File: src/rtl/qci_handshake_mc_pkg.sv
// Shared types and constants for the multi-channel QCI handshake block.
// FSM state encoding, drop counter width and a saturating increment helper.
package qci_pkg;

  typedef enum logic [1:0] {
    QCI_IDLE     = 2'd0,
    QCI_WAIT_EPR = 2'd1,
    QCI_APPLY    = 2'd2
  } qci_state_t;

  localparam int DROP_W = 16;

  function automatic logic [DROP_W-1:0] sat_inc(input logic [DROP_W-1:0] v);
    return (v == '1) ? v : v + DROP_W'(1);
  endfunction

endpackage

File: src/rtl/qci_handshake_mc_if.sv
// Classical-in / correction-out bus of the QCI handshake block.
// master = instaweb RX side plus qhttp acceptor, slave = qci_handshake_mc.
interface qci_handshake_mc_if #(
  parameter int NCH    = 4,
  parameter int DATA_W = 8,
  parameter int CORR_W = 4
);
  localparam int CH_W = $clog2(NCH);

  // Handshake rule for both directions: a beat transfers on a rising edge where
  // valid && ready; a raised q_valid keeps q_corr/q_ch stable until it transfers
  // or is retired by the EPR-wait timeout. c_ready is a combinational !full[c_ch].
  logic [DATA_W-1:0] c_data;
  logic [CH_W-1:0]   c_ch;
  logic              c_valid;
  logic              c_ready;
  logic [CORR_W-1:0] q_corr;
  logic [CH_W-1:0]   q_ch;
  logic              q_valid;
  logic              q_ready;

  modport master (
    output c_data, c_ch, c_valid, q_ready,
    input  c_ready, q_corr, q_ch, q_valid
  );

  modport slave (
    input  c_data, c_ch, c_valid, q_ready,
    output c_ready, q_corr, q_ch, q_valid
  );

endinterface

File: src/rtl/qci_handshake_mc_chan_fifo.sv
// Per-channel synchronous FIFO; extra pointer MSB separates full from empty.
// Reset clears only the pointers, which discards all buffered entries at once.
module qci_chan_fifo #(
  parameter int  DATA_W = 8,
  parameter int  DEPTH  = 16,
  localparam int PTR_W  = $clog2(DEPTH)
) (
  input  logic              clk,
  input  logic              rst_n,
  input  logic              push,
  input  logic              pop,
  input  logic [DATA_W-1:0] wdata,
  output logic              full,
  output logic              empty,
  output logic [DATA_W-1:0] head,
  output logic [PTR_W:0]    count
);

  logic [DATA_W-1:0] mem_q [DEPTH];
  logic [PTR_W:0]    wr_ptr_q, wr_ptr_d;
  logic [PTR_W:0]    rd_ptr_q, rd_ptr_d;
  logic              do_push, do_pop;

  assign do_push = push && !full;
  assign do_pop  = pop && !empty;

  always_comb begin
    wr_ptr_d = wr_ptr_q;
    rd_ptr_d = rd_ptr_q;
    if (do_push) wr_ptr_d = wr_ptr_q + (PTR_W+1)'(1);
    if (do_pop)  rd_ptr_d = rd_ptr_q + (PTR_W+1)'(1);
  end

  always_ff @(posedge clk or negedge rst_n) begin
    if (!rst_n) begin
      wr_ptr_q <= '0;
      rd_ptr_q <= '0;
    end else begin
      wr_ptr_q <= wr_ptr_d;
      rd_ptr_q <= rd_ptr_d;
    end
  end

  always_ff @(posedge clk) begin
    if (do_push) mem_q[wr_ptr_q[PTR_W-1:0]] <= wdata;
  end

  assign empty = (wr_ptr_q == rd_ptr_q);
  assign full  = (wr_ptr_q[PTR_W] != rd_ptr_q[PTR_W]) &&
                 (wr_ptr_q[PTR_W-1:0] == rd_ptr_q[PTR_W-1:0]);
  assign count = wr_ptr_q - rd_ptr_q;
  assign head  = mem_q[rd_ptr_q[PTR_W-1:0]];

endmodule

File: src/rtl/qci_handshake_mc.sv
// Multi-channel QCI handshake: per-channel FIFOs, round-robin grant onto one
// correction port, EPR-wait timeout with saturating drop accounting.
module qci_handshake_mc
  import qci_pkg::*;
#(
  parameter int  NCH     = 4,
  parameter int  DATA_W  = 8,
  parameter int  CORR_W  = 4,
  parameter int  DEPTH   = 16,
  parameter int  TIMEOUT = 1024,
  localparam int CH_W    = $clog2(NCH),
  localparam int PTR_W   = $clog2(DEPTH),
  localparam int TMR_W   = $clog2(TIMEOUT)
) (
  input  logic                     clk,
  input  logic                     rst_n,
  qci_handshake_mc_if.slave        bus,
  output logic [NCH-1:0]           sync_pulse,
  output logic [NCH-1:0]           timeout_err,
  output logic [NCH*(PTR_W+1)-1:0] occupancy,
  output logic [DROP_W-1:0]        drop_count,
  output qci_state_t               state_dbg
);

  logic [NCH-1:0]    full, empty, push, pop;
  logic [DATA_W-1:0] head [NCH];
  logic [NCH-1:0]    unused_head_par;
  logic              pop_en;

  qci_state_t        state_q, state_d;
  logic              q_valid_q, q_valid_d;
  logic [CORR_W-1:0] q_corr_q, q_corr_d;
  logic [CH_W-1:0]   q_ch_q, q_ch_d;
  logic [CH_W-1:0]   rr_q, rr_d;
  logic [TMR_W-1:0]  timer_q, timer_d;
  logic [NCH-1:0]    sync_q, sync_d;
  logic [NCH-1:0]    tout_q, tout_d;
  logic [DROP_W-1:0] drop_q, drop_d;

  logic              grant_valid;
  logic [CH_W-1:0]   grant_ch;
  logic [CH_W-1:0]   cand;

  for (genvar i = 0; i < NCH; i++) begin : g_ch
    assign push[i] = bus.c_valid && !full[i] && (bus.c_ch == CH_W'(i));
    assign pop[i]  = pop_en && (q_ch_q == CH_W'(i));
    // Only the low CORR_W payload bits feed the correction port.
    assign unused_head_par[i] = ^head[i];

    qci_chan_fifo #(
      .DATA_W (DATA_W),
      .DEPTH  (DEPTH)
    ) u_fifo (
      .clk   (clk),
      .rst_n (rst_n),
      .push  (push[i]),
      .pop   (pop[i]),
      .wdata (bus.c_data),
      .full  (full[i]),
      .empty (empty[i]),
      .head  (head[i]),
      .count (occupancy[i*(PTR_W+1) +: (PTR_W+1)])
    );
  end

  assign bus.c_ready = !full[bus.c_ch];

  // Scan from the farthest candidate back to rr_q so the nearest non-empty
  // channel at or after the round-robin pointer is the one left standing.
  always_comb begin
    grant_valid = 1'b0;
    grant_ch    = rr_q;
    cand        = rr_q;
    for (int k = NCH - 1; k >= 0; k--) begin
      cand = rr_q + CH_W'(k);
      if (!empty[cand]) begin
        grant_valid = 1'b1;
        grant_ch    = cand;
      end
    end
  end

  always_comb begin
    state_d   = state_q;
    q_valid_d = q_valid_q;
    q_corr_d  = q_corr_q;
    q_ch_d    = q_ch_q;
    rr_d      = rr_q;
    timer_d   = timer_q;
    drop_d    = drop_q;
    sync_d    = '0;
    tout_d    = '0;
    pop_en    = 1'b0;
    unique case (state_q)
      QCI_IDLE: begin
        if (grant_valid) begin
          q_ch_d    = grant_ch;
          q_corr_d  = head[grant_ch][CORR_W-1:0];
          q_valid_d = 1'b1;
          timer_d   = '0;
          state_d   = QCI_WAIT_EPR;
        end
      end
      QCI_WAIT_EPR: begin
        // An accept on the expiry cycle still counts as an accept.
        if (bus.q_ready) begin
          pop_en         = 1'b1;
          sync_d[q_ch_q] = 1'b1;
          q_valid_d      = 1'b0;
          state_d        = QCI_APPLY;
        end else if (timer_q == TMR_W'(TIMEOUT - 1)) begin
          pop_en         = 1'b1;
          tout_d[q_ch_q] = 1'b1;
          drop_d         = sat_inc(drop_q);
          q_valid_d      = 1'b0;
          state_d        = QCI_APPLY;
        end else begin
          timer_d = timer_q + TMR_W'(1);
        end
      end
      QCI_APPLY: begin
        rr_d    = q_ch_q + CH_W'(1);
        state_d = QCI_IDLE;
      end
      default: state_d = QCI_IDLE;
    endcase
  end

  always_ff @(posedge clk or negedge rst_n) begin
    if (!rst_n) begin
      state_q   <= QCI_IDLE;
      q_valid_q <= 1'b0;
      q_corr_q  <= '0;
      q_ch_q    <= '0;
      rr_q      <= '0;
      timer_q   <= '0;
      sync_q    <= '0;
      tout_q    <= '0;
      drop_q    <= '0;
    end else begin
      state_q   <= state_d;
      q_valid_q <= q_valid_d;
      q_corr_q  <= q_corr_d;
      q_ch_q    <= q_ch_d;
      rr_q      <= rr_d;
      timer_q   <= timer_d;
      sync_q    <= sync_d;
      tout_q    <= tout_d;
      drop_q    <= drop_d;
    end
  end

  assign bus.q_valid = q_valid_q;
  assign bus.q_corr  = q_corr_q;
  assign bus.q_ch    = q_ch_q;
  assign sync_pulse  = sync_q;
  assign timeout_err = tout_q;
  assign drop_count  = drop_q;
  assign state_dbg   = state_q;

endmodule

File: src/flat_wrapper.sv
// flat-port wrapper written by rule: the top's interface ports become plain ports
module qci_handshake_mc_flat import qci_pkg::*;
#(
  parameter int  NCH     = 4,
  parameter int  DATA_W  = 8,
  parameter int  CORR_W  = 4,
  parameter int  DEPTH   = 16,
  parameter int  TIMEOUT = 1024,
  localparam int CH_W    = $clog2(NCH),
  localparam int PTR_W   = $clog2(DEPTH),
  localparam int TMR_W   = $clog2(TIMEOUT)
)
  (clk, rst_n, sync_pulse, timeout_err, occupancy, drop_count, state_dbg, bus_c_data, bus_c_ch, bus_c_valid, bus_q_ready, bus_c_ready, bus_q_corr, bus_q_ch, bus_q_valid);
  qci_handshake_mc_if #(.NCH(NCH), .DATA_W(DATA_W), .CORR_W(CORR_W)) bus_i ();
  input  logic clk;
  input  logic rst_n;
  output logic [NCH-1:0] sync_pulse;
  output logic [NCH-1:0] timeout_err;
  output logic [NCH*(PTR_W+1)-1:0] occupancy;
  output logic [DROP_W-1:0] drop_count;
  output qci_state_t state_dbg;
  input wire logic [$bits(bus_i.c_data)-1:0] bus_c_data;
  input wire logic [$bits(bus_i.c_ch)-1:0] bus_c_ch;
  input wire logic [$bits(bus_i.c_valid)-1:0] bus_c_valid;
  input wire logic [$bits(bus_i.q_ready)-1:0] bus_q_ready;
  output wire logic [$bits(bus_i.c_ready)-1:0] bus_c_ready;
  output wire logic [$bits(bus_i.q_corr)-1:0] bus_q_corr;
  output wire logic [$bits(bus_i.q_ch)-1:0] bus_q_ch;
  output wire logic [$bits(bus_i.q_valid)-1:0] bus_q_valid;
  assign bus_i.c_data = bus_c_data;
  assign bus_i.c_ch = bus_c_ch;
  assign bus_i.c_valid = bus_c_valid;
  assign bus_i.q_ready = bus_q_ready;
  assign bus_c_ready = bus_i.c_ready;
  assign bus_q_corr = bus_i.q_corr;
  assign bus_q_ch = bus_i.q_ch;
  assign bus_q_valid = bus_i.q_valid;
  qci_handshake_mc #(.NCH(NCH), .DATA_W(DATA_W), .CORR_W(CORR_W), .DEPTH(DEPTH), .TIMEOUT(TIMEOUT)) u_core (.clk(clk), .rst_n(rst_n), .bus(bus_i), .sync_pulse(sync_pulse), .timeout_err(timeout_err), .occupancy(occupancy), .drop_count(drop_count), .state_dbg(state_dbg));
endmodule
File: config.mk
export PLATFORM = ihp-sg13g2
export DESIGN_NAME = qci_handshake_mc_flat
export DESIGN_NICKNAME = d
export VERILOG_FILES = /design/src/rtl/qci_handshake_mc_pkg.sv /design/src/rtl/qci_handshake_mc_if.sv /design/src/rtl/qci_handshake_mc_chan_fifo.sv /design/src/rtl/qci_handshake_mc.sv /design/src/flat_wrapper.sv
export SDC_FILE = /design/constraint.sdc
export NUM_CORES = 1
export LEC_CHECK = 0
export BUFFER_PORTS_ARGS = -buffer_cell sg13g2_buf_2
export CORE_AREA = 18 18 345 348
export DETAILED_ROUTE_END_ITERATION = 10
export DIE_AREA = 0 0 363 366
export GPL_ROUTABILITY_DRIVEN = 0
export PLACE_DENSITY = 0.77
export SLEW_MARGIN = 20
export SYNTH_ARGS = -nofsm -noshare
export SYNTH_HDL_FRONTEND = slang
export SYNTH_HIERARCHICAL = 1
export SYNTH_SLANG_ARGS = --single-unit
File: constraint.sdc
create_clock -name clk -period 3.54 [get_ports clk]
set_input_delay 0.354 -clock clk [delete_from_list [all_inputs] [get_ports clk]]
set_output_delay 0.354 -clock clk [all_outputs]
set_load 0.02 [all_outputs]
# Word level (Yosys, flattened, before mapping)
# Memories as Yosys holds them, arrays and structs flattened.
# Cells that the tools add are included.
# totals
regBits,85
ram_bits,512
input_bits,14
output_inout_bits,54
word_cells,170
mem_count,4
# op_classes
add_sub_neg,18
magnitude_cmp,8
n_eq_ne,26
muxes,51
n_bitwise,3
n_reduce_logical,43
# memory_table
name,depth,width,rd,rd_clocked_by_memory_dff,write_ports,line,rtl
u_core.g_ch[0].u_fifo.mem_q,16,8,1,0,1,qci_handshake_mc_chan_fifo.sv:19,logic [DATA_W-1:0] mem_q [DEPTH];
u_core.g_ch[1].u_fifo.mem_q,16,8,1,0,1,qci_handshake_mc_chan_fifo.sv:19,
u_core.g_ch[2].u_fifo.mem_q,16,8,1,0,1,qci_handshake_mc_chan_fifo.sv:19,
u_core.g_ch[3].u_fifo.mem_q,16,8,1,0,1,qci_handshake_mc_chan_fifo.sv:19,
# ops
cell,n
$add 5x1->5 const B,8
$mux 10,3
$mux 4,7
$logic_and 1x1->1,25
$mux 1,24
$eq 5x5->1,4
$pmux 10 s2,1
$sub 5x5->5,4
$lt 2x3->1 const B,6
$add 16x1->16 const B,1
$bmux 8 s2,1
$eq 16x16->1 const B,1
$eq 4x4->1,4
$mux 2,7
$add 10x1->10 const B,1
$bmux 1 s2,5
$eq 10x10->1 const B,1
$eq 2x2->1 const B,5
$logic_not 1->1,9
$reduce_and 4->1,2
$eq 2x1->1 const B,3
$logic_not 2->1,3
$add 2x1->2 const B,2
$add 2x2->2 const B,2
other kinds (14),20

# Logic depth before layout (Yosys ltp)
# Gate-level depths: netlist of run 1.
# depth
word_depth,11
ltp_mapped,12
ltp_nobuf,10

# Modules after synthesis
# The synthesis of run 1 kept the hierarchy.
# by_module_without_submodules
module,instances,cells_each,area_per_inst_um2
qci_chan_fifo at u_core.g_ch[2].u_fifo ...,2,462,12250.8
qci_chan_fifo at u_core.g_ch[0].u_fifo,1,462,12292.6
qci_chan_fifo at u_core.g_ch[1].u_fifo,1,461,12285.3
qci_handshake_mc,1,232,4056.8

# Least setup slack after synthesis of run 1
# No wires, ideal clock.
# synth_timing
path_type,register -> register
from,reg u_core.g_ch[3].u_fifo.rd_ptr_q[0]
to,reg u_core.timer_q[6]
setup_ns,0.118
arrival_time_ns,1.664
t_required_ns,3.422
setup_slack_ns,1.758
path_stages_with_launch,13
n_path_buf,2
synth_period_minus_slack_ns,1.782
cell_sequence,dfrbpq_1 buf_8 xor2_1 nor4_2 and2_1 nand4_1 nor2b_1 nand2b_1 buf_1 nor2b_2 inv_1 o21ai_1 mux2_2
# synth_via
elab_chain_cells,9
elab_cells_between_ends,15
# synth_lines
element,line,rtl
start: declaration,qci_handshake_mc_chan_fifo.sv:21,"logic [PTR_W:0] rd_ptr_q, rd_ptr_d;"
start signal: assignment,qci_handshake_mc_chan_fifo.sv:40,rd_ptr_q <= rd_ptr_d;
$eq 5x5->1 *,qci_handshake_mc_chan_fifo.sv:48,assign empty = (wr_ptr_q == rd_ptr_q);
via u_core.empty[3],qci_handshake_mc.sv:25,"logic [NCH-1:0] full, empty, push, pop;"
$bmux 1 s2,qci_handshake_mc.sv:76,if (!empty[cand]) begin
$mux 1 (implied by the code),qci_handshake_mc.sv:76,
$mux 1 (3 in a row),qci_handshake_mc.sv:76,
$mux 1 *,qci_handshake_mc.sv:76,
$ne 2x1->1 (no line) *,n/a,
$reduce_and 4->1 (no line) *,n/a,
end signal: assignment,qci_handshake_mc.sv:146,timer_q <= timer_d;
end: declaration,qci_handshake_mc.sv:35,"logic [TMR_W-1:0] timer_q, timer_d;"
# The timed path passes the listed nets; every way through them passes the cells marked *. The select of a mux whose other input is x is not followed.
# A chain may end at the register's enable or synchronous reset.

# Worst setup path after layout of run 1
# layout_timing
from,reg u_core.g_ch[0].u_fifo.rd_ptr_q[0]
to,mem u_core.g_ch[0].u_fifo.mem_q[9][0]
# layout_via
elab_chain_cells,8
# layout_lines
element,line,rtl
start: declaration,qci_handshake_mc_chan_fifo.sv:21,
start signal: assignment,qci_handshake_mc_chan_fifo.sv:40,
$eq 4x4->1,qci_handshake_mc_chan_fifo.sv:50,(wr_ptr_q[PTR_W-1:0] == rd_ptr_q[PTR_W-1:0]);
$logic_and 1x1->1,qci_handshake_mc_chan_fifo.sv:49,assign full = (wr_ptr_q[PTR_W] != rd_ptr_q[PTR_W]) &&
via u_core.full[0],qci_handshake_mc.sv:25,
$logic_not 1->1,qci_handshake_mc.sv:45,assign push[i] = bus.c_valid && !full[i] && (bus.c_ch == CH_W'(i));
$logic_and 1x1->1 (2 in a row),qci_handshake_mc.sv:45,
via u_core.push[0],qci_handshake_mc.sv:25,
$logic_and 1x1->1,qci_handshake_mc_chan_fifo.sv:24,assign do_push = push && !full;
$mux 1,qci_handshake_mc_chan_fifo.sv:45,if (do_push) mem_q[wr_ptr_q[PTR_W-1:0]] <= wdata;
$mux 1 (implied by the code),qci_handshake_mc_chan_fifo.sv:45,
end: declaration,qci_handshake_mc_chan_fifo.sv:19,
# The timed path passes the listed nets, and every way through them passes these cells.

==> impl_metrics.env, run 1 <==
export IMPL_vdd_ir_drop_max_uv=6420
export IMPL_wl_mm=54.8
export IMPL_initial_core_util_pct=30.2
export IMPL_finalNetCount=1708
export IMPL_hpwl_mm=41.7
export IMPL_cts_sinks=341
export IMPL_syn_area_sq_um=32400
export IMPL_syn_inst=1391
export IMPL_row_count=87
export IMPL_critical_path_max_stage_delay_ps=480
export IMPL_crit_type="flip-flop to flip-flop"
export IMPL_dr_pass1_iters=5
export IMPL_drive_above_1_share_pct=8.24
export IMPL_wl_per_cell_um=32.3
export IMPL_drv_fanout=0
export IMPL_avgSynthCellArea_sq_um=23.3
export IMPL_syn_to_final_growth_pct=9.84
export IMPL_cts_setup_buffers=0
export IMPL_grt_overflow_total=0
export IMPL_die_area_sq_um=133000
export IMPL_wl_metal2_mm=29.4
export IMPL_clock_latency_ps=270
export IMPL_hp_class="flip-flop to flip-flop"
export IMPL_placed_area_sq_um=33000
export IMPL_grt_pass1_wl_mm=84.5
export IMPL_fmax_mhz=415
export IMPL_maxSlewViolCount=0
export IMPL_design_area_sq_um=35600
export IMPL_dp_cells=1640
export IMPL_io_pins=68
export IMPL_worst_slew_pin_slew_ps=587
export IMPL_core_sq_um=107000
export IMPL_status="completed"
export IMPL_fin_ws_ps=1130
export IMPL_maxSlewHeadroom_pct=76.6
export IMPL_holdBufCountCts=0
export IMPL_setup_viol=0
export IMPL_p_per_area_nw_per_um2=428
export IMPL_top_layer="Metal5"
export IMPL_grt_usage_pct=5.34
export IMPL_cp_max_fo=8
export IMPL_min_period_ps=2410
export IMPL_fin_tns_setup_ps=0
export IMPL_n_tap_cell=0
export IMPL_h_tree_depth=3
export IMPL_cts_buffer_depth=3
export IMPL_fin_crit_sh_pct=68.0
export IMPL_critPathSlowestCell="nor3_1"
export IMPL_postCtsResizedCells=0
export IMPL_stdcell_count=1698
export IMPL_fin_skew_ps=7.09
export IMPL_cp_start_kind="flip-flop"
export IMPL_fin_util_pct=33.2
export IMPL_antenna_found_initial=0
export IMPL_path_cells="xor2_1 > nor4_2 > nand2_2 > inv_1 > nor3_1 > buf_1 > and3_1 > nand3b_1 > mux2_1"
export IMPL_ant_nets=0
export IMPL_grt_start_max_net_pins=9
export IMPL_numPortBuffers=63
export IMPL_drtIter0Drc=803
export IMPL_dieWidth_um=363
export IMPL_cts_tree="built"
export IMPL_cp_end_kind="flip-flop"
export IMPL_p_total_mw=15.2
export IMPL_finalHoldViolCount=0
export IMPL_p_leak_nw=4710
export IMPL_wl_metal3_mm=24.1
export IMPL_metal4WireLength_mm=1.20
export IMPL_hold_slack_ps=297
export IMPL_pre_cts_slack_ps=1200
export IMPL_cts_inserted_buffers=52
export IMPL_n_antenna_cell=0
export IMPL_vias=11000
export IMPL_nFillCells=6607
export IMPL_viasPerCell=6.48
export IMPL_grt_pass1_vias=11700
export IMPL_clock_root_buffer="buf_16"
export IMPL_drcViolationCount=0
export IMPL_die_y_um=366
export IMPL_arrival_ps=2560
export IMPL_cap_violations=0
export IMPL_required_ps=3690
export IMPL_synth_warning_count=8
export IMPL_rsz0062_at_grt="false"
export IMPL_clk_pin_slew_ps=20
==> final timing paths <==
| path | slack [ps] | startpoint | depth (start not counted) | end |
|---|---|---|---|---|
| max in group asynchronous | 2260 | rst_n | 5 | u_core/g_ch[0].u_fifo/wr_ptr_q[2]$_DFFE_PN0P_ |
| min reg2reg | 300 | u_core/drop_count[12]$_DFFE_PN0P_ | 1 | u_core/drop_count[12]$_DFFE_PN0P_ |
| max | 1130 | u_core/g_ch[0].u_fifo/rd_ptr_q[0]$_DFFE_PN0P_ | 9 | u_core/g_ch[0].u_fifo/mem_q[9][0]$_DFFE_PP_ |
| min | 300 | u_core/drop_count[12]$_DFFE_PN0P_ | 1 | u_core/drop_count[12]$_DFFE_PN0P_ |
| min in group asynchronous | 320 | rst_n | 1 | u_core/timer_q[5]$_DFFE_PN0P_ |
| max reg2reg | 1130 | u_core/g_ch[0].u_fifo/rd_ptr_q[0]$_DFFE_PN0P_ | 9 | u_core/g_ch[0].u_fifo/mem_q[9][0]$_DFFE_PP_ |
==> worst max-delay path: cells and delay by family, from the launching register on <==
kind | cells | cell delay (ps)
xor gates and xnor gates | 1 | 220
buffers and inverters | 2 | 310
DFF | 1 | 390
muxes | 1 | 210
and+or+nand+nor | 5 | 1140
==> sequential cells by signal, summed over array words and instances, names as in the netlist <==
name / cells
u_core/g_ch.u_fifo/rd_ptr_q: 20
u_core/rr_q: 2
u_core/g_ch.u_fifo/wr_ptr_q: 20
u_core/timer_q: 10
u_core/state_dbg: 2
u_core/bus.q_ch: 2
u_core/drop_count: 16
u_core/bus.q_valid: 1
u_core/timeout_err: 4
u_core/bus.q_corr: 4
u_core/g_ch.u_fifo/mem_q: 256
u_core/sync_pulse: 4
==> layout by cell type (no fill, tap or decap), types with 5 or more instances in the layout <==
master      n
nor3_1     15
a21oi_1    42
a22oi_1     6
nor4_2      5
and4_1     32
nand2_1    70
tiehi     256
nor2b_1    30
inv_1      26
buf_1     112
nand2b_1   17
buf_2      63
xor2_1     40
mux4_1     73
xnor2_1    51
nand4_1     5
a221oi_1    9
and3_1      7
buf_16     57
dfrbpq_1  341
nand3_1    35
mux2_1    275
and2_1     12
nor2_1     60
o21ai_1    34
==> cell type report <==
cell class | count | area (sq um) | share of cell area (%)
tie | 256 | 1860 | 5.21
sequential | 341 | 16700 | 46.9
timing repair buffer | 175 | 1380 | 3.89
inverter | 26 | 142 | 0.397
clock buffer | 58 | 2610 | 7.32
multi-input combinational | 842 | 12900 | 36.3
==> power breakdown <==
part,switching (mW),internal [mW]
combinational,1.86,2.19
sequential,0.573,7.10
clock,1.15,2.36
total,3.58,11.7
==> layer usage <==
metal / vias to the layer above / track usage (%)
Metal1: 5554 / -
Metal2: 5227 / 13.7
Metal3: 218 / 8.24
Metal4: 5 / 0.0353
Metal5: - / 0
(Power assumes the default switching activity.)
==> run 2: changes to the inputs <==
==> constraint.sdc (replaced) <==
create_clock -name clk -period 2.4 [get_ports clk]
set_input_delay 0.24 -clock clk [delete_from_list [all_inputs] [get_ports clk]]
set_output_delay 0.24 -clock clk [all_outputs]
set_load 0.02 [all_outputs]
==> impl_metrics.env, run 2 (synthesis gave the netlist of run 1 again) <==
export IMPL_status="completed"
export IMPL_initial_core_util_pct=30.2
export IMPL_cts_buffer_depth=3
export IMPL_fmax_mhz=455
export IMPL_fin_tns_setup_ps=0
export IMPL_fin_crit_sh_pct=91.5
export IMPL_stdcell_count=1704
export IMPL_cts_inserted_buffers=52
export IMPL_numPortBuffers=63
export IMPL_drive_above_1_share_pct=8.27
export IMPL_cap_violations=0
export IMPL_cp_max_fo=7
export IMPL_clock_root_buffer="buf_16"
export IMPL_grt_start_max_net_pins=9
export IMPL_clock_latency_ps=280
export IMPL_layout_commonest_cell="dfrbpq_1"
export IMPL_arrival_ps=2340
export IMPL_dr_pass1_iters=5
export IMPL_setup_viol=0
export IMPL_vdd_ir_drop_max_uv=17900
export IMPL_cts_sinks=341
export IMPL_holdBufCountCts=0
export IMPL_row_count=87
export IMPL_grt_pass1_vias=11500
export IMPL_maxSlewViolCount=0
export IMPL_maxSlewHeadroom_pct=81.5
export IMPL_cp_end_kind="flip-flop"
export IMPL_p_per_area_nw_per_um2=629
export IMPL_cts_tree="built"
export IMPL_hpwl_mm=41.5
export IMPL_n_antenna_cell=0
export IMPL_grt_overflow_total=0
export IMPL_final_cell_mix="dfrbpq_1 (341), mux2_1 (275), tiehi (256)"
export IMPL_cp_start_kind="flip-flop"
export IMPL_wl_mm=54.4
export IMPL_nFillCells=6631
export IMPL_worst_slew_pin_slew_ps=465
export IMPL_finalHoldViolCount=0
export IMPL_required_ps=2550
export IMPL_n_tap_cell=0
export IMPL_crit_type="flip-flop to flip-flop"
export IMPL_finalNetCount=1714
export IMPL_grt_usage_pct=5.30
export IMPL_fin_skew_ps=12.2
export IMPL_clk_pin_slew_ps=20
export IMPL_h_tree_depth=3
export IMPL_grt_pass1_wl_mm=84.1
export IMPL_hp_class="primary input to asynchronous set/reset pin"
export IMPL_wl_per_cell_um=32.0
export IMPL_rsz0062_at_grt="false"
export IMPL_ant_nets=0
export IMPL_largest_register_ffs=256
export IMPL_core_sq_um=107000
export IMPL_dp_cells=1646
export IMPL_syn_to_final_growth_pct=9.98
export IMPL_vias=10800
export IMPL_antenna_found_initial=0
export IMPL_p_leak_nw=4710
export IMPL_drv_fanout=0
export IMPL_min_period_ps=2200
export IMPL_cts_setup_buffers=0
export IMPL_drcViolationCount=0
export IMPL_viasPerCell=6.36
export IMPL_dieWidth_um=363
export IMPL_die_y_um=366
export IMPL_postCtsResizedCells=0
export IMPL_io_pins=68
export IMPL_drtIter0Drc=623
export IMPL_die_area_sq_um=133000
-- run 2: cell types whose count changed in the layout (fill, tap and decap cells not counted), sizes merged --
cell	before	now
buf	233	239
-- run 2: through the flow --
| stage | util (%) | instance area [sq um] | power [mW] | hold WS, ps | worst slack (ps) |
|---|---|---|---|---|---|
| floorplan | - | 34300 | 16.1 | 272 | 625 |
| global placement | 30.8 | 33100 | 17.1 | 276 | 265 |
| detailed placement | 30.8 | 33100 | 17.3 | 277 | 219 |
| CTS | 33.2 | 35700 | 22.5 | 171 | 200 |
| global route | 33.2 | 35700 | 23.3 | 159 | 20.4 |
| finish | 33.2 | 35700 | 22.4 | 219 | 204 |
-- run 2: power breakdown --
| group | total [mW] | internal, mW | switching (mW) |
|---|---|---|---|
| clock network | 5.17 | 3.48 | 1.69 |
| registers | 11.3 | 10.5 | 0.841 |
| logic | 5.95 | 3.24 | 2.71 |
| total | 22.4 | 17.2 | 5.24 |
-- run 2: worst paths after layout --
kind	start	endpoint	slack, ps	depth (start not counted)
max	u_core/g_ch[3].u_fifo/rd_ptr_q[2]$_DFFE_PN0P_	u_core/g_ch[3].u_fifo/mem_q[3][0]$_DFFE_PP_	200	10
max reg2reg	u_core/g_ch[3].u_fifo/rd_ptr_q[2]$_DFFE_PN0P_	u_core/g_ch[3].u_fifo/mem_q[3][0]$_DFFE_PP_	200	10
min in group clk	bus_c_data[1]	u_core/g_ch[1].u_fifo/mem_q[8][1]$_DFFE_PP_	220	2
min	rst_n	u_core/g_ch[3].u_fifo/rd_ptr_q[0]$_DFFE_PN0P_	220	1
min reg2reg	u_core/bus.q_corr[0]$_DFFE_PN0P_	u_core/bus.q_corr[0]$_DFFE_PN0P_	290	2
max in group asynchronous	rst_n	u_core/bus.q_corr[0]$_DFFE_PN0P_	1480	4
-- run 2: layout make-up --
cell class              count  area (sq um)  area share, %
repair buffers            181          1430           4.01
flip-flops and latches    341         16700           46.8
tie cells                 256          1860           5.21
clock buffers              58          2610           7.31
inverters                  26           142          0.397
multi-input cells         842         12900           36.2
-- run 2: worst max-delay path, stage by stage, from the launching register on --
cell and delay (ps):
dfrbpq_1 240, xor2_1 210, nor4_2 140, nand2_2 120
inv_1 80, nor3_1 260, buf_1 210, nand3_1 130
a21oi_1 200, nand2_1 280, mux2_1 200
-- run 2: per-layer routing --
metal / wire length (um) / vias up / global-route usage, %
Metal4: 1420 / 0 / 0.0641
Metal1: - / 5559 / -
Metal2: 29200 / 5059 / 13.5
Metal5: 0 / - / 0
Metal3: 23800 / 212 / 8.21
==> run 3: changes to the inputs <==
--- a/config.mk
+++ b/config.mk
@@ -10,7 +10,7 @@
 export DETAILED_ROUTE_END_ITERATION = 10
 export DIE_AREA = 0 0 363 366
 export GPL_ROUTABILITY_DRIVEN = 0
-export PLACE_DENSITY = 0.77
+export PLACE_DENSITY_LB_ADDON = 0.08
 export SLEW_MARGIN = 20
 export SYNTH_ARGS = -nofsm -noshare
 export SYNTH_HDL_FRONTEND = slang
==> constraint.sdc (replaced) <==
create_clock -name clk -period 2.2 [get_ports clk]
set_input_delay 0.22 -clock clk [delete_from_list [all_inputs] [get_ports clk]]
set_output_delay 0.22 -clock clk [all_outputs]
set_load 0.02 [all_outputs]
==> impl_metrics.env, run 3 (synthesis gave the netlist of run 1 again) <==
export IMPL_grt_pass1_vias=11700
export IMPL_row_count=87
export IMPL_grt_usage_pct=5.96
export IMPL_cp_start_kind="flip-flop"
export IMPL_p_per_area_nw_per_um2=684
export IMPL_layout_commonest_cell="dfrbpq_1"
export IMPL_dr_pass1_iters=4
export IMPL_drcViolationCount=0
export IMPL_numPortBuffers=63
export IMPL_cts_sinks=341
export IMPL_cts_buffer_depth=3
export IMPL_p_leak_nw=4670
export IMPL_holdBufCountCts=0
export IMPL_cp_end_kind="flip-flop"
export IMPL_grt_start_max_net_pins=9
export IMPL_metal4WireLength_um=489
export IMPL_io_pins=68
export IMPL_pre_cts_slack_ps=109
export IMPL_critPathSlowestCell="nor4_2"
export IMPL_wl_per_cell_um=34.6
export IMPL_hpwl_mm=45.6
export IMPL_required_ps=2350
export IMPL_clk_pin_slew_ps=30
export IMPL_drtIter0Drc=292
export IMPL_drv_fanout=0
export IMPL_initial_core_util_pct=30.2
export IMPL_finalHoldViolCount=0
export IMPL_drive_above_1_share_pct=8.63
export IMPL_fin_crit_sh_pct=90.3
export IMPL_setup_viol=0
export IMPL_multi_input_area_sq_um=12900
export IMPL_clock_latency_ps=290
export IMPL_ff_latch_area_sq_um=16700
export IMPL_status="completed"
export IMPL_maxSlewViolCount=0
export IMPL_worst_slew_pin_slew_ps=437
export IMPL_cts_inserted_buffers=52
export IMPL_fin_tns_setup_ps=0
export IMPL_cap_violations=0
export IMPL_nFillCells=6733
export IMPL_dieWidth_um=363
export IMPL_crit_buf_inv=1
export IMPL_critical_path_top_delay_family="simple AND/OR/NAND/NOR gates"
export IMPL_h_tree_depth=3
export IMPL_cp_max_fo=7
export IMPL_fmax_mhz=503
export IMPL_min_period_ps=1990
export IMPL_wl_mm=60.5
export IMPL_die_y_um=366
export IMPL_wl_metal2_mm=30.4
export IMPL_crit_type="flip-flop to flip-flop"
export IMPL_hp_class="primary input to flip-flop"
export IMPL_die_area_sq_um=133000
export IMPL_grt_pass1_wl_mm=89.1
export IMPL_design_area_sq_um=36000
export IMPL_cts_tree="built"
export IMPL_n_antenna_cell=0
export IMPL_n_tap_cell=0
export IMPL_syn_to_final_growth_pct=11.1
export IMPL_path_cells="xor2_1 > nor4_2 > and2_1 > nand4_1 > nor2b_1 > nand2b_1 > nor2b_2 > buf_1 > o21ai_1 > o21ai_1"
export IMPL_largest_register_ffs=256
export IMPL_antenna_found_initial=1
export IMPL_fin_skew_ps=9.21
export IMPL_finalNetCount=1759
export IMPL_critical_path_max_stage_delay_ps=350
export IMPL_ant_nets=0
export IMPL_crit_top_cell="o21ai_1"
export IMPL_final_cell_mix="dfrbpq_1 (341), mux2_1 (275), tiehi (256)"
export IMPL_vdd_ir_drop_max_uv=5140
export IMPL_wl_metal3_mm=29.6
export IMPL_grt_overflow_total=0
export IMPL_placed_area_sq_um=33400
export IMPL_maxSlewHeadroom_pct=82.6
export IMPL_p_total_mw=24.6
export IMPL_clock_root_buffer="buf_16"
export IMPL_viasPerCell=6.09
export IMPL_core_sq_um=107000
export IMPL_fin_ws_ps=212
export IMPL_arrival_ps=2140
export IMPL_vias=10700
[run 3: where the power goes]
part / switching [mW] / internal, mW / total (mW)
logic: 3.05 / 3.61 / 6.66
registers: 0.808 / 11.4 / 12.2
clock network: 1.95 / 3.80 / 5.76
total: 5.81 / 18.8 / 24.6
[run 3: tightest hold or removal path, stage by stage]
cell and delay [ps]:
buf_2 80, nand2_1 80, nor2_1 50
[run 3: cell type report]
cell class,count,area share [%]
Clock buffer,58,7.24
Inverter,26,0.393
Sequential cell,341,46.4
Timing Repair Buffer,226,4.92
Tie cell,256,5.16
Multi-Input combinational cell,842,35.9
[run 3: per-layer routing]
metal | up-vias | GRT usage, % | part of all wire, %
Metal5 | - | 0 | 0.012
Metal4 | 2 | 0 | 0.81
Metal3 | 73 | 10.5 | 49
Metal2 | 4908 | 13.6 | 50
Metal1 | 5670 | - | -
[run 3: stage by stage]
step	utilization, %	std cells	hold WS [ps]
6_report	33.6	1749	184
5_1_grt	33.6	1749	154
3_3_place_gp	31.1	1686	284
2_1_floorplan	-	1643	272
4_1_cts	33.5	1744	128
3_5_place_dp	31.1	1686	287
[run 3: final timing paths]
path / end / slack, ps / startpoint / cells after the start
max in group asynchronous: u_core/g_ch[2].u_fifo/wr_ptr_q[1]$_DFFE_PN0P_ / 1330 / rst_n / 3
worst min register to register: u_core/drop_count[12]$_DFFE_PN0P_ / 290 / u_core/drop_count[12]$_DFFE_PN0P_ / 1
worst max-delay path: u_core/timer_q[4]$_DFFE_PN0P_ / 210 / u_core/g_ch[3].u_fifo/rd_ptr_q[3]$_DFFE_PN0P_ / 10
worst min-delay path: u_core/sync_pulse[2]$_DFF_PN0_ / 180 / bus_q_ready / 3
worst max register to register: u_core/timer_q[4]$_DFFE_PN0P_ / 210 / u_core/g_ch[3].u_fifo/rd_ptr_q[3]$_DFFE_PN0P_ / 10
min in group asynchronous: u_core/g_ch[3].u_fifo/rd_ptr_q[3]$_DFFE_PN0P_ / 210 / rst_n / 1
[run 3: timing repair]
action / 4_1_cts / 5_1_grt
setup buffers: 0 / 5
endpoints found under the setup margin: 0 / 14
resized for setup: 0 / 4
endpoints found under the hold margin: 0 / 0
